[src/rtl/shift_arbiter_pkg.sv]
// shift_arbiter_pkg: shared constants, FSM states and operand record for shift_arbiter.
package shift_arbiter_pkg;
  localparam int WIDTH = 16;
  localparam int SHAMT_W = 4;
  typedef enum logic [1:0] {IDLE, SHIFT, RESP, SHIFT2} state_e;
  typedef logic id_t;
  typedef struct packed {
    logic                dir;
    logic [SHAMT_W-1:0]  shamt;
    logic [WIDTH-1:0]    data;
    id_t                 id;
    logic                rot;
  } oper_t;
endpackage

[src/rtl/shift_arbiter_shifter.sv]
// shift_arbiter_shifter: 16-bit logical barrel shifter, zero fill, dir 1 = left.
module shift_arbiter_shifter
  import shift_arbiter_pkg::*;
(
  input  logic               dir_i,
  input  logic [SHAMT_W-1:0] shamt_i,
  input  logic [WIDTH-1:0]   data_i,
  output logic [WIDTH-1:0]   result_o
);
  assign result_o = dir_i ? data_i << shamt_i : data_i >> shamt_i;
endmodule

[src/rtl/shift_arbiter.sv]
// shift_arbiter: round-robin sharing of one barrel shifter between two requesters.
// Optional rotate support (extra SHIFT2 pass) under SHIFT_ARBITER_ROTATE_EN.
module shift_arbiter
  import shift_arbiter_pkg::*;
(
  input  logic               clk_i,
  input  logic               rst_i,
  input  logic               req0_valid_i,
  output logic               req0_ready_o,
  input  logic               req0_dir_i,
  input  logic [SHAMT_W-1:0] req0_shamt_i,
  input  logic [WIDTH-1:0]   req0_data_i,
  input  logic               req1_valid_i,
  output logic               req1_ready_o,
  input  logic               req1_dir_i,
  input  logic [SHAMT_W-1:0] req1_shamt_i,
  input  logic [WIDTH-1:0]   req1_data_i,
`ifdef SHIFT_ARBITER_ROTATE_EN
  input  logic               req0_rot_i,
  input  logic               req1_rot_i,
`endif
  output logic               rsp_valid_o,
  input  logic               rsp_ready_i,
  output logic               rsp_id_o,
  output logic [WIDTH-1:0]   rsp_result_o,
  output logic               busy_o
);
  state_e state_q, state_d;
  id_t rr_q, rr_d, rsp_id_q, rsp_id_d;
  oper_t op_q, op_d, in0, in1;
  logic rsp_valid_q, rsp_valid_d, idle, sh_dir;
  logic [WIDTH-1:0] rsp_result_q, rsp_result_d, sh_out;
  logic [SHAMT_W-1:0] sh_amt;
  assign idle = (state_q == IDLE) & ~rst_i;
  assign req0_ready_o = idle & req0_valid_i & (~req1_valid_i | (rr_q == 1'b0));
  assign req1_ready_o = idle & req1_valid_i & (~req0_valid_i | (rr_q == 1'b1));
`ifdef SHIFT_ARBITER_ROTATE_EN
  logic [WIDTH-1:0] part_q, part_d;
  assign in0 = '{dir: req0_dir_i, shamt: req0_shamt_i, data: req0_data_i, id: 1'b0, rot: req0_rot_i};
  assign in1 = '{dir: req1_dir_i, shamt: req1_shamt_i, data: req1_data_i, id: 1'b1, rot: req1_rot_i};
  // Second rotate pass: opposite direction by WIDTH - s (mod 2^SHAMT_W).
  assign sh_dir = (state_q == SHIFT2) ? ~op_q.dir : op_q.dir;
  assign sh_amt = (state_q == SHIFT2) ? -op_q.shamt : op_q.shamt;
`else
  logic unused_rot;
  assign in0 = '{dir: req0_dir_i, shamt: req0_shamt_i, data: req0_data_i, id: 1'b0, rot: 1'b0};
  assign in1 = '{dir: req1_dir_i, shamt: req1_shamt_i, data: req1_data_i, id: 1'b1, rot: 1'b0};
  assign sh_dir = op_q.dir;
  assign sh_amt = op_q.shamt;
  assign unused_rot = op_q.rot;
`endif
  shift_arbiter_shifter u_shifter (
    .dir_i   (sh_dir),
    .shamt_i (sh_amt),
    .data_i  (op_q.data),
    .result_o(sh_out)
  );
  always_comb begin
    state_d = state_q;
    rr_d = rr_q;
    op_d = op_q;
    rsp_valid_d = rsp_valid_q;
    rsp_id_d = rsp_id_q;
    rsp_result_d = rsp_result_q;
`ifdef SHIFT_ARBITER_ROTATE_EN
    part_d = part_q;
`endif
    case (state_q)
      IDLE: if (req0_ready_o | req1_ready_o) begin
        op_d = req1_ready_o ? in1 : in0;
        state_d = SHIFT;
      end
      SHIFT: begin
`ifdef SHIFT_ARBITER_ROTATE_EN
        if (op_q.rot && op_q.shamt != '0) begin
          part_d = sh_out;
          state_d = SHIFT2;
        end else
`endif
        begin
          rsp_result_d = sh_out;
          rsp_id_d = op_q.id;
          rsp_valid_d = 1'b1;
          state_d = RESP;
        end
      end
`ifdef SHIFT_ARBITER_ROTATE_EN
      SHIFT2: begin
        rsp_result_d = part_q | sh_out;
        rsp_id_d = op_q.id;
        rsp_valid_d = 1'b1;
        state_d = RESP;
      end
`endif
      RESP: if (rsp_ready_i) begin
        rsp_valid_d = 1'b0;
        rr_d = ~rsp_id_q;
        state_d = IDLE;
      end
      default: state_d = IDLE;
    endcase
  end
  always_ff @(posedge clk_i or posedge rst_i) begin
    if (rst_i) begin
      state_q <= IDLE;
      rr_q <= 1'b0;
      op_q <= '0;
      rsp_valid_q <= 1'b0;
      rsp_id_q <= 1'b0;
      rsp_result_q <= '0;
`ifdef SHIFT_ARBITER_ROTATE_EN
      part_q <= '0;
`endif
    end else begin
      state_q <= state_d;
      rr_q <= rr_d;
      op_q <= op_d;
      rsp_valid_q <= rsp_valid_d;
      rsp_id_q <= rsp_id_d;
      rsp_result_q <= rsp_result_d;
`ifdef SHIFT_ARBITER_ROTATE_EN
      part_q <= part_d;
`endif
    end
  end
  assign rsp_valid_o = rsp_valid_q;
  assign rsp_id_o = rsp_id_q;
  assign rsp_result_o = rsp_result_q;
  assign busy_o = state_q != IDLE;
endmodule

[config.mk]
export PLATFORM = asap7
export DESIGN_NAME = shift_arbiter
export DESIGN_NICKNAME = d
export VERILOG_FILES = /design/src/rtl/shift_arbiter_pkg.sv /design/src/rtl/shift_arbiter_shifter.sv /design/src/rtl/shift_arbiter.sv
export SDC_FILE = /design/constraint.sdc
export NUM_CORES = 1
export LEC_CHECK = 0
export BUFFER_PORTS_ARGS = -buffer_cell BUFx2_ASAP7_75t_R
export CAP_MARGIN = 20
export CORE_MARGIN = 1
export CORE_UTILIZATION = 40
export CORNER = WC
export CTS_BUF_LIST = BUFx2_ASAP7_75t_R
export DETAILED_ROUTE_END_ITERATION = 16
export PLACE_DENSITY = 0.68
export SETUP_SLACK_MARGIN = 40.0
export SYNTH_ARGS = -nofsm -noshare
export SYNTH_HDL_FRONTEND = slang
export SYNTH_SLANG_ARGS = --single-unit
[constraint.sdc]
# times in ps, capacitances in fF
create_clock -name clk_i -period 1130 [get_ports clk_i]
set_input_delay 226 -clock clk_i [delete_from_list [all_inputs] [get_ports clk_i]]
set_output_delay 226 -clock clk_i [all_outputs]
set_load 1 [all_outputs]
==> reports/qor.yml, run 1 <==
clock_tree:
  postCtsResizedCells: 0
  hold_buffers: 0
  cts_buffer_depth: 2
  cts_sinks: 43
  cts_root_buffer: "BUFx2"
  clk_latency_ps: 89
  h-tree-depth: 2
  clkTransAtPathRegs_ps: 62
  numCtsBuffers: 5
  post-cts-setup-buffers: 0
  cts_tree: "built"
timing:
  period_share_pct: 75.5
  worst_pin_slew_ps: 271
  fmax_mhz: 1170
  min_period_ps: 853
  fin_setup_tns_ps: 0
  slew_viol_final: 0
  finalSetupViolations: 0
  clock_skew_ps: 9.48
  rsz0062_at_grt: "false"
  holdWs_ps: 81.2
  relSlewSlack_pct: 15.2
  finalHoldViolations: 0
floorplan:
  die_h_um: 14.0
  initial_core_util_pct: 40.6
  ios: 68
  coreArea_um2: 142
  rows: 44
  die_area_um2: 197
  die_x_um: 14.0
critical_path:
  arrival_ps: 627
  start_kind: "flop"
  path_max_fanout: 23
  r2r_cells: 6
  reg2reg_slack_ps: 535
  r2r_end: "op_q[4]"
  critPathCaptureType: "primary output"
  crit_required_ps: 904
  crit_type: "flop to primary output"
  r2r-start: "state_q[1]"
worst_hold_path:
  hold_depth: 1
  hold_end: "rsp_result_o[2]"
  holdCritPathClass: "flop to flop"
  worstHoldStart: "rsp_result_o[2]"
synth:
  synth.distinct_cells: 38
  yosysWarnings: 1
  syn_area_um2: 57.8
  ys.flop_type: "DFFASRHQNx1"
  ys_ff_latch: 43
  async_flop_share_pct: 100
  ys_seq_area_share_pct: 28.2
  postSynthAreaPerCell_um2: 0.127
  syn_inst: 456
run:
  max-cap-violations: 0
final_layout:
  area_growth_pct: 11.7
  nets: 585
  diodes: 0
  drive_gt1_share_pct: 41.4
drt:
  drt-wirelength-per-cell_um: 2.17
  drc: 0
  first_pass_iters: 4
  routed_wl_um: 1360
  viasPerCell: 7.65
  ant_nets: 0
  first_iter_violations: 136
  dr_total_vias: 4796
global_route:
  grt_use_total_pct: 8.67
  grt_max_degree: 60
  global_route.usage.m2_pct: 20.1
  grt_pass1_vias: 4441
  grt_overflow: 0
  use_m4_pct: 2.70
  grt_pass1_wl_um: 2200
  top_usage_layer: "M2"
  use_m3_pct: 17.1
power_and_ir_drop:
  pwr_density_cell_nw_per_um2: 5530
  p_leak_uw: 0.583
  peakVddDrop_mv: 1.38
place:
  port_buffers: 67
  finalWeightedCongestion: 0.577
  hpwl_um: 1030
run_status:
  outcome: "finished clean"
-- cells in the final DEF (no fill, tap or decap), types with 4 or more instances in the layout --
cell type    count
OA31x2           5
DFFASRHQNx1     43
AND4x1           9
AOI22x1          8
AOI211x1         8
OAI21x1          6
OR4x1            5
AND2x2          13
OR2x2           15
TIEHIx1         43
NAND2x1         21
OR3x1           48
BUFx2           80
AOI21x1         29
INVx2            5
AO21x1          23
OA211x2         46
INVx1           32
AO211x2          4
AND3x1          31
OA21x2          44
-- where the power goes --
part	internal, µW	total [µW]	switching [µW]
clock network	4.59	16.2	11.6
logic	126	251	124
registers	64.0	89.8	25.7
total	195	357	162
-- through the flow --
stage | power (µW) | utilization, % | setup WS, ps | std cells | cell area [µm²]
after floorplan | 313 | - | 485 | 498 | 59.6
after global placement | 337 | 44.9 | 315 | 619 | 64.0
after detailed placement | 340 | 44.9 | 304 | 619 | 64.0
after CTS | 356 | 45.3 | 276 | 627 | 64.5
after global routing | 372 | 45.3 | 236 | 627 | 64.5
final | 357 | 45.3 | 277 | 627 | 64.5
-- cell families after synthesis --
family	after synthesis	share of synthesized area [%]
buffers and inverters	77	9.11
AND/OR/NAND/NOR	146	22.6
flip-flops	43	28.2
other	1	0.0757
AO/OA/AOI/OAI	189	40.1
-- metal layers --
metal  up-vias  wire [µm]
M1        1806          -
M2        2653        527
M3         307        661
M4          30        137
M5           0         32
M6           0          0
M7           -          0
-- critical path: stages (launching register included) --
cell and delay [ps]:
DFFASRHQNx1 162, NAND2x2 52, OR3x1 137, INVx2 117
BUFx2 62
-- flip-flops by register name, indices dropped and copies added, names as in the netlist --
register and flops:
op_q 17, rr_q 1, rsp_id_o 1, rsp_result_o 16, rsp_valid_o 1, sh_amt 4, sh_dir 1, state_q 2
-- cell type report --
cell class,count,area (µm²)
clock inverters,2,0.117
well taps,88,2.57
multi-input cells,335,36.2
tie cells,43,1.88
flip-flops and latches,43,16.3
clock buffers,6,0.437
inverters,36,1.65
repair buffers,74,5.39
fillers,767,77.9
-- synthesized netlist by cell type, drive strengths merged (13+ instances only) --
master | count | area [µm²]
OA211 | 46 | 5.37
DFFASRHQN | 43 | 16.3
AOI21 | 29 | 3.38
AO21 | 23 | 2.01
AND3 | 31 | 2.71
OR2 | 15 | 1.31
INV | 36 | 1.63
AND2 | 13 | 1.14
OA21 | 44 | 4.49
OR3 | 48 | 4.20
NAND2 | 22 | 1.98
BUF | 41 | 3.63
-- worst max path at each step --
stage / startpoint / end / depth (start not counted)
after floorplan: req1_valid_i / req0_ready_o / 6
after global placement: req1_valid_i / req1_ready_o / 6
after detailed placement: req1_valid_i / req1_ready_o / 6
after CTS: state_q[1] / req1_ready_o / 4
after global routing: state_q[1] / req1_ready_o / 4
final: state_q[1] / req1_ready_o / 4
Note: power is estimated with default switching activity, not from simulation.
==> run 2, diff against run 1 <==
clock period = 850 ps   (was 1130 ps; I/O delays follow)
==> reports/qor.yml, run 2 (synthesis results as in run 1) <==
timing:
  worst_slack_ps: 152
  slew_viol_final: 0
  finalHoldViolations: 0
  fmax_mhz: 1430
  fin_setup_tns_ps: 0
  relSlewSlack_pct: 18.0
  period_share_pct: 82.1
  finalSetupViolations: 0
  rsz0062_at_grt: "false"
  min_period_ps: 698
  clock_skew_ps: 10.5
  worst_pin_slew_ps: 262
  holdWs_ps: 81.0
global_route:
  grt_overflow: 0
  grt_pass1_vias: 4201
  grt_max_degree: 60
  grt_pass1_wl_um: 2120
  grt_use_total_pct: 8.24
power_and_ir_drop:
  peakVddDrop_mv: 1.88
  p_int_uw: 259
  netSwitchingFraction_pct: 45.3
  power_frac_seq_pct: 25.0
  pwr_density_cell_nw_per_um2: 7330
  p_switching_uw: 215
  p_leak_uw: 0.588
  comb_power_share_pct: 70.3
  p_clk_share_pct: 4.7
final_layout:
  final_cells: 629
  drive_gt1_share_pct: 41.6
  diodes: 0
  largest_reg_flops: 17
  layout_common_cells: "BUFx2, OR3x1, OA211x2, OA21x2"
  nets: 587
  area_growth_pct: 12.0
  layout_commonest_cell: "BUFx2"
  regMostFlops: "op_q"
  final_area_um2: 64.7
floorplan:
  coreArea_um2: 142
  die_area_um2: 197
  rows: 44
  initial_core_util_pct: 40.6
  die_h_um: 14.0
  ios: 68
  die_x_um: 14.0
drt:
  ant_nets: 0
  drc: 0
  dr_total_vias: 4859
  first_pass_iters: 4
  drt-wirelength-per-cell_um: 2.11
  routed_wl_um: 1330
  wl_m2_um: 507
  m3WireLength_um: 636
  viasPerCell: 7.72
  first_iter_violations: 148
  m4_length_um: 152
place:
  finalWeightedCongestion: 0.587
  pre_cts_ws_ps: 238
  place_area_um2: 64.1
  port_buffers: 67
  hpwl_um: 1010
  dpl.cell_count: 621
critical_path:
  r2r_cells: 6
  path_max_fanout: 23
  crit_type: "flop to primary output"
  critPathCaptureType: "primary output"
  critPathMaxStageDelay_ps: 167
  start_kind: "flop"
  critPathSlowestCell: "DFFASRHQNx1"
  cp.depth: 4
  crit_required_ps: 680
  cp_top_family: "simple AND/OR/NAND/NOR gates"
  cp.buffers_inverters: 2
  arrival_ps: 528
  crit_chain: "NAND2x2, OR3x1, INVx2, BUFx2"
clock_tree:
  cts_buffer_depth: 2
  h-tree-depth: 2
  hold_buffers: 0
  postCtsResizedCells: 0
  clkTransAtPathRegs_ps: 67
  clk_latency_ps: 88
  cts_tree: "built"
  cts_root_buffer: "BUFx2"
  cts_sinks: 43
  numCtsBuffers: 5
  post-cts-setup-buffers: 0
run_status:
  outcome: "finished clean"
run:
  max-cap-violations: 0
worst_hold_path:
  holdCritPathClass: "flop to flop"
  hold_depth: 1
-- run 2: cell count changes in the layout (fill, tap and decap cells not counted) --
cell	before	now
BUFx3	0	1
INVx2	5	3
INVx3	1	3
INVx4	0	1
-- run 2: final timing paths --
path / from / end / slack (ps)
worst max register to register: state_q[1] / op_q[13] / 281
worst min register to register: rsp_result_o[11] / rsp_result_o[11] / 81
worst max-delay path: state_q[1] / req1_ready_o / 152
min in group asynchronous: rst_i / op_q[17] / 105
max in group asynchronous: rst_i / rsp_result_o[11] / 573
worst min-delay path: rsp_result_o[11] / rsp_result_o[11] / 81
-- run 2: worst register-to-register path, stage delays in order, from the launching register on --
cell	delay, ps
DFFASRHQNx1	167
NAND2x2	55
OR3x1	140
INVx2	38
BUFx2	77
OR3x1	61
OA21x2	28
-- run 2: metal layers --
metal	vias up	global-route usage, %	share of wire [%]
M1	1810	-	-
M2	2667	19.4	38
M3	342	16.3	48
M4	38	2.60	11
M5	2	1.72	2.4
M6	0	0	0
M7	-	0	0
-- run 2: stage by stage --
step,utilization (%),power (µW)
floorplan,-,416
global placement,45.0,448
detailed placement,45.0,451
CTS,45.5,473
global route,45.5,493
finish,45.5,475
-- run 2: layout make-up --
class | instances | area, µm²
tie cells | 43 | 1.88
multi-input cells | 335 | 36.2
clock inverters | 3 | 0.233
well taps | 88 | 2.57
clock buffers | 5 | 0.365
fillers | 706 | 77.7
repair buffers | 76 | 5.55
flip-flops and latches | 43 | 16.3
inverters | 36 | 1.65
-- run 2: power groups by stage --
| stage | Combinational, µW | Clock, µW | Sequential (µW) |
|---|---|---|---|
| after floorplan | 309 | 0 | 108 |
| after global placement | 329 | 0 | 120 |
| after detailed placement | 331 | 0 | 120 |
| after CTS | 332 | 22.9 | 119 |
| after global routing | 348 | 24.5 | 121 |
| final | 334 | 22.5 | 119 |
==> run 3, diff against run 2 <==
ABC_AREA = 1   (was not set)
PLACE_DENSITY = 0.7   (was 0.68)
clock period = 640 ps   (was 850 ps; I/O delays follow)
==> reports/qor.yml, run 3 <==
run_status:
  outcome: "finished clean"
timing:
  worst_slack_ps: 77.8
  fmax_mhz: 1780
  worst_pin_slew_ps: 254
  finalHoldViolations: 0
  relSlewSlack_pct: 20.8
  finalSetupViolations: 0
  clock_skew_ps: 10.1
  min_period_ps: 562
  rsz0062_at_grt: "false"
  fin_setup_tns_ps: 0
  period_share_pct: 87.8
  holdWs_ps: 42.4
  slew_viol_final: 0
power_and_ir_drop:
  power_frac_seq_pct: 21.7
  p_int_uw: 274
  pwr_density_cell_nw_per_um2: 9210
  netSwitchingFraction_pct: 53.3
  p_leak_uw: 0.550
  p_clk_share_pct: 4.8
  comb_power_share_pct: 73.4
  p_switching_uw: 313
  peakVddDrop_mv: 3.40
drt:
  wl_m2_um: 449
  routed_wl_um: 1140
  drt-wirelength-per-cell_um: 1.77
  first_iter_violations: 58
  ant_nets: 0
  viasPerCell: 6.56
  first_pass_iters: 4
  m4_length_um: 105
  m3WireLength_um: 543
  dr_total_vias: 4224
  drc: 0
final_layout:
  layout_commonest_cell: "AOI21x1"
  largest_reg_flops: 17
  area_growth_pct: 14.6
  final_util_pct: 46.7
  diodes: 0
  nets: 604
  regMostFlops: "op_q"
  final_cells: 644
  layout_common_cells: "AOI21x1, BUFx2, NAND2x1, INVx1, NOR2x1"
  drive_gt1_share_pct: 22.2
global_route:
  grt_max_degree: 31
  grt_use_total_pct: 7.58
  grt_pass1_wl_um: 1920
  grt_pass1_vias: 4014
  grt_overflow: 0
critical_path:
  critPathCaptureType: "primary output"
  path_max_fanout: 24
  start_kind: "flop"
  arrival_ps: 434
  crit_type: "flop to primary output"
  crit_required_ps: 512
clock_tree:
  clkTransAtPathRegs_ps: 64
  cts_buffer_depth: 2
  clk_latency_ps: 86
  postCtsResizedCells: 0
  post-cts-setup-buffers: 0
  cts_tree: "built"
  cts_sinks: 43
  h-tree-depth: 2
  numCtsBuffers: 5
  hold_buffers: 0
  cts_root_buffer: "BUFx2"
run:
  max-cap-violations: 0
place:
  hpwl_um: 947
  dpl.cell_count: 636
  port_buffers: 67
  pre_cts_ws_ps: 172
  finalWeightedCongestion: 0.569
worst_hold_path:
  holdCritPathClass: "input pin to flop"
synth:
  synth_top_cells_by_area: "DFFASRHQNx1, AOI21x1, NAND2x1"
  ys_ff_latch: 43
  synth_most_common_cell: "AOI21x1"
  syn_inst: 460
  yosys.area.top_type_share_pct: 29.3
  syn_area_um2: 55.7
  ys.flop_type: "DFFASRHQNx1"
  synthTopCellsByCount: "AOI21x1, NAND2x1, INVx1"
  synth_area_leader_cell: "DFFASRHQNx1"
  yosysWarnings: 1
  synth.distinct_cells: 23
  async_flop_share_pct: 100
  ys_seq_area_share_pct: 29.3
  postSynthAreaPerCell_um2: 0.121
floorplan:
  rows: 43
  die_h_um: 13.8
  coreArea_um2: 137
  ios: 68
  die_area_um2: 190
  die_x_um: 13.8
  initial_core_util_pct: 40.7
[run 3: kinds of logic (layout without fill, tap and decap cells)]
group           after synthesis  in the layout  synth area share (%)
compound gates              187            187                  38.6
buf+inv                      82            138                  8.64
flops                        43             43                  29.3
other cells                   1             43                0.0786
simple gates                147            147                  23.4
[run 3: stage by stage]
stage	instance area, µm²	total power, µW
floorplan	57.5	505
global placement	63.2	558
detailed placement	63.2	563
CTS	63.8	590
global route	63.8	618
finish	63.8	588
[run 3: final timing paths]
path / cells past startpoint / endpoint / startpoint / slack (ps)
max: 4 / req0_ready_o / state_q[0] / 78
min: 2 / state_q[1] / rsp_ready_i / 42
max reg2reg: 6 / op_q[14] / state_q[0] / 162
min reg2reg: 1 / rsp_valid_o / rsp_valid_o / 84
max in group asynchronous: 3 / op_q[11] / rst_i / 414
min in group asynchronous: 2 / state_q[0] / rst_i / 64
[run 3: layer usage]
layer	share of wire, %	vias to the layer above	global-route usage, %
M6	0	0	0
M2	39	2305	17.9
M5	3.8	0	2.29
M3	48	194	14.8
M4	9.2	39	2.07
M7	0	-	0
M1	-	1686	-
[run 3: critical path, stage by stage, from the launching register on]
cell and delay (ps):
DFFASRHQNx1 141, NAND2x2 30, OR2x2 86, NOR2x1 45, BUFx2 41
[run 3: cell type report]
class | count | area [µm²]
clock buffer | 5 | 0.365
clock inverter | 3 | 0.204
fill | 725 | 72.9
inverter | 54 | 2.48
multi-input combinational | 334 | 34.5
sequential | 43 | 16.3
tap | 86 | 2.51
tie | 43 | 1.88
timing repair buffer | 76 | 5.54
[run 3: power by group through the flow]
stage | registers [µW] | clock network, µW | logic [µW]
floorplan | 129 | 0 | 377
global placement | 130 | 0 | 428
detailed placement | 130 | 0 | 433
CTS | 128 | 29.0 | 434
global route | 130 | 31.1 | 457
finish | 128 | 28.5 | 432
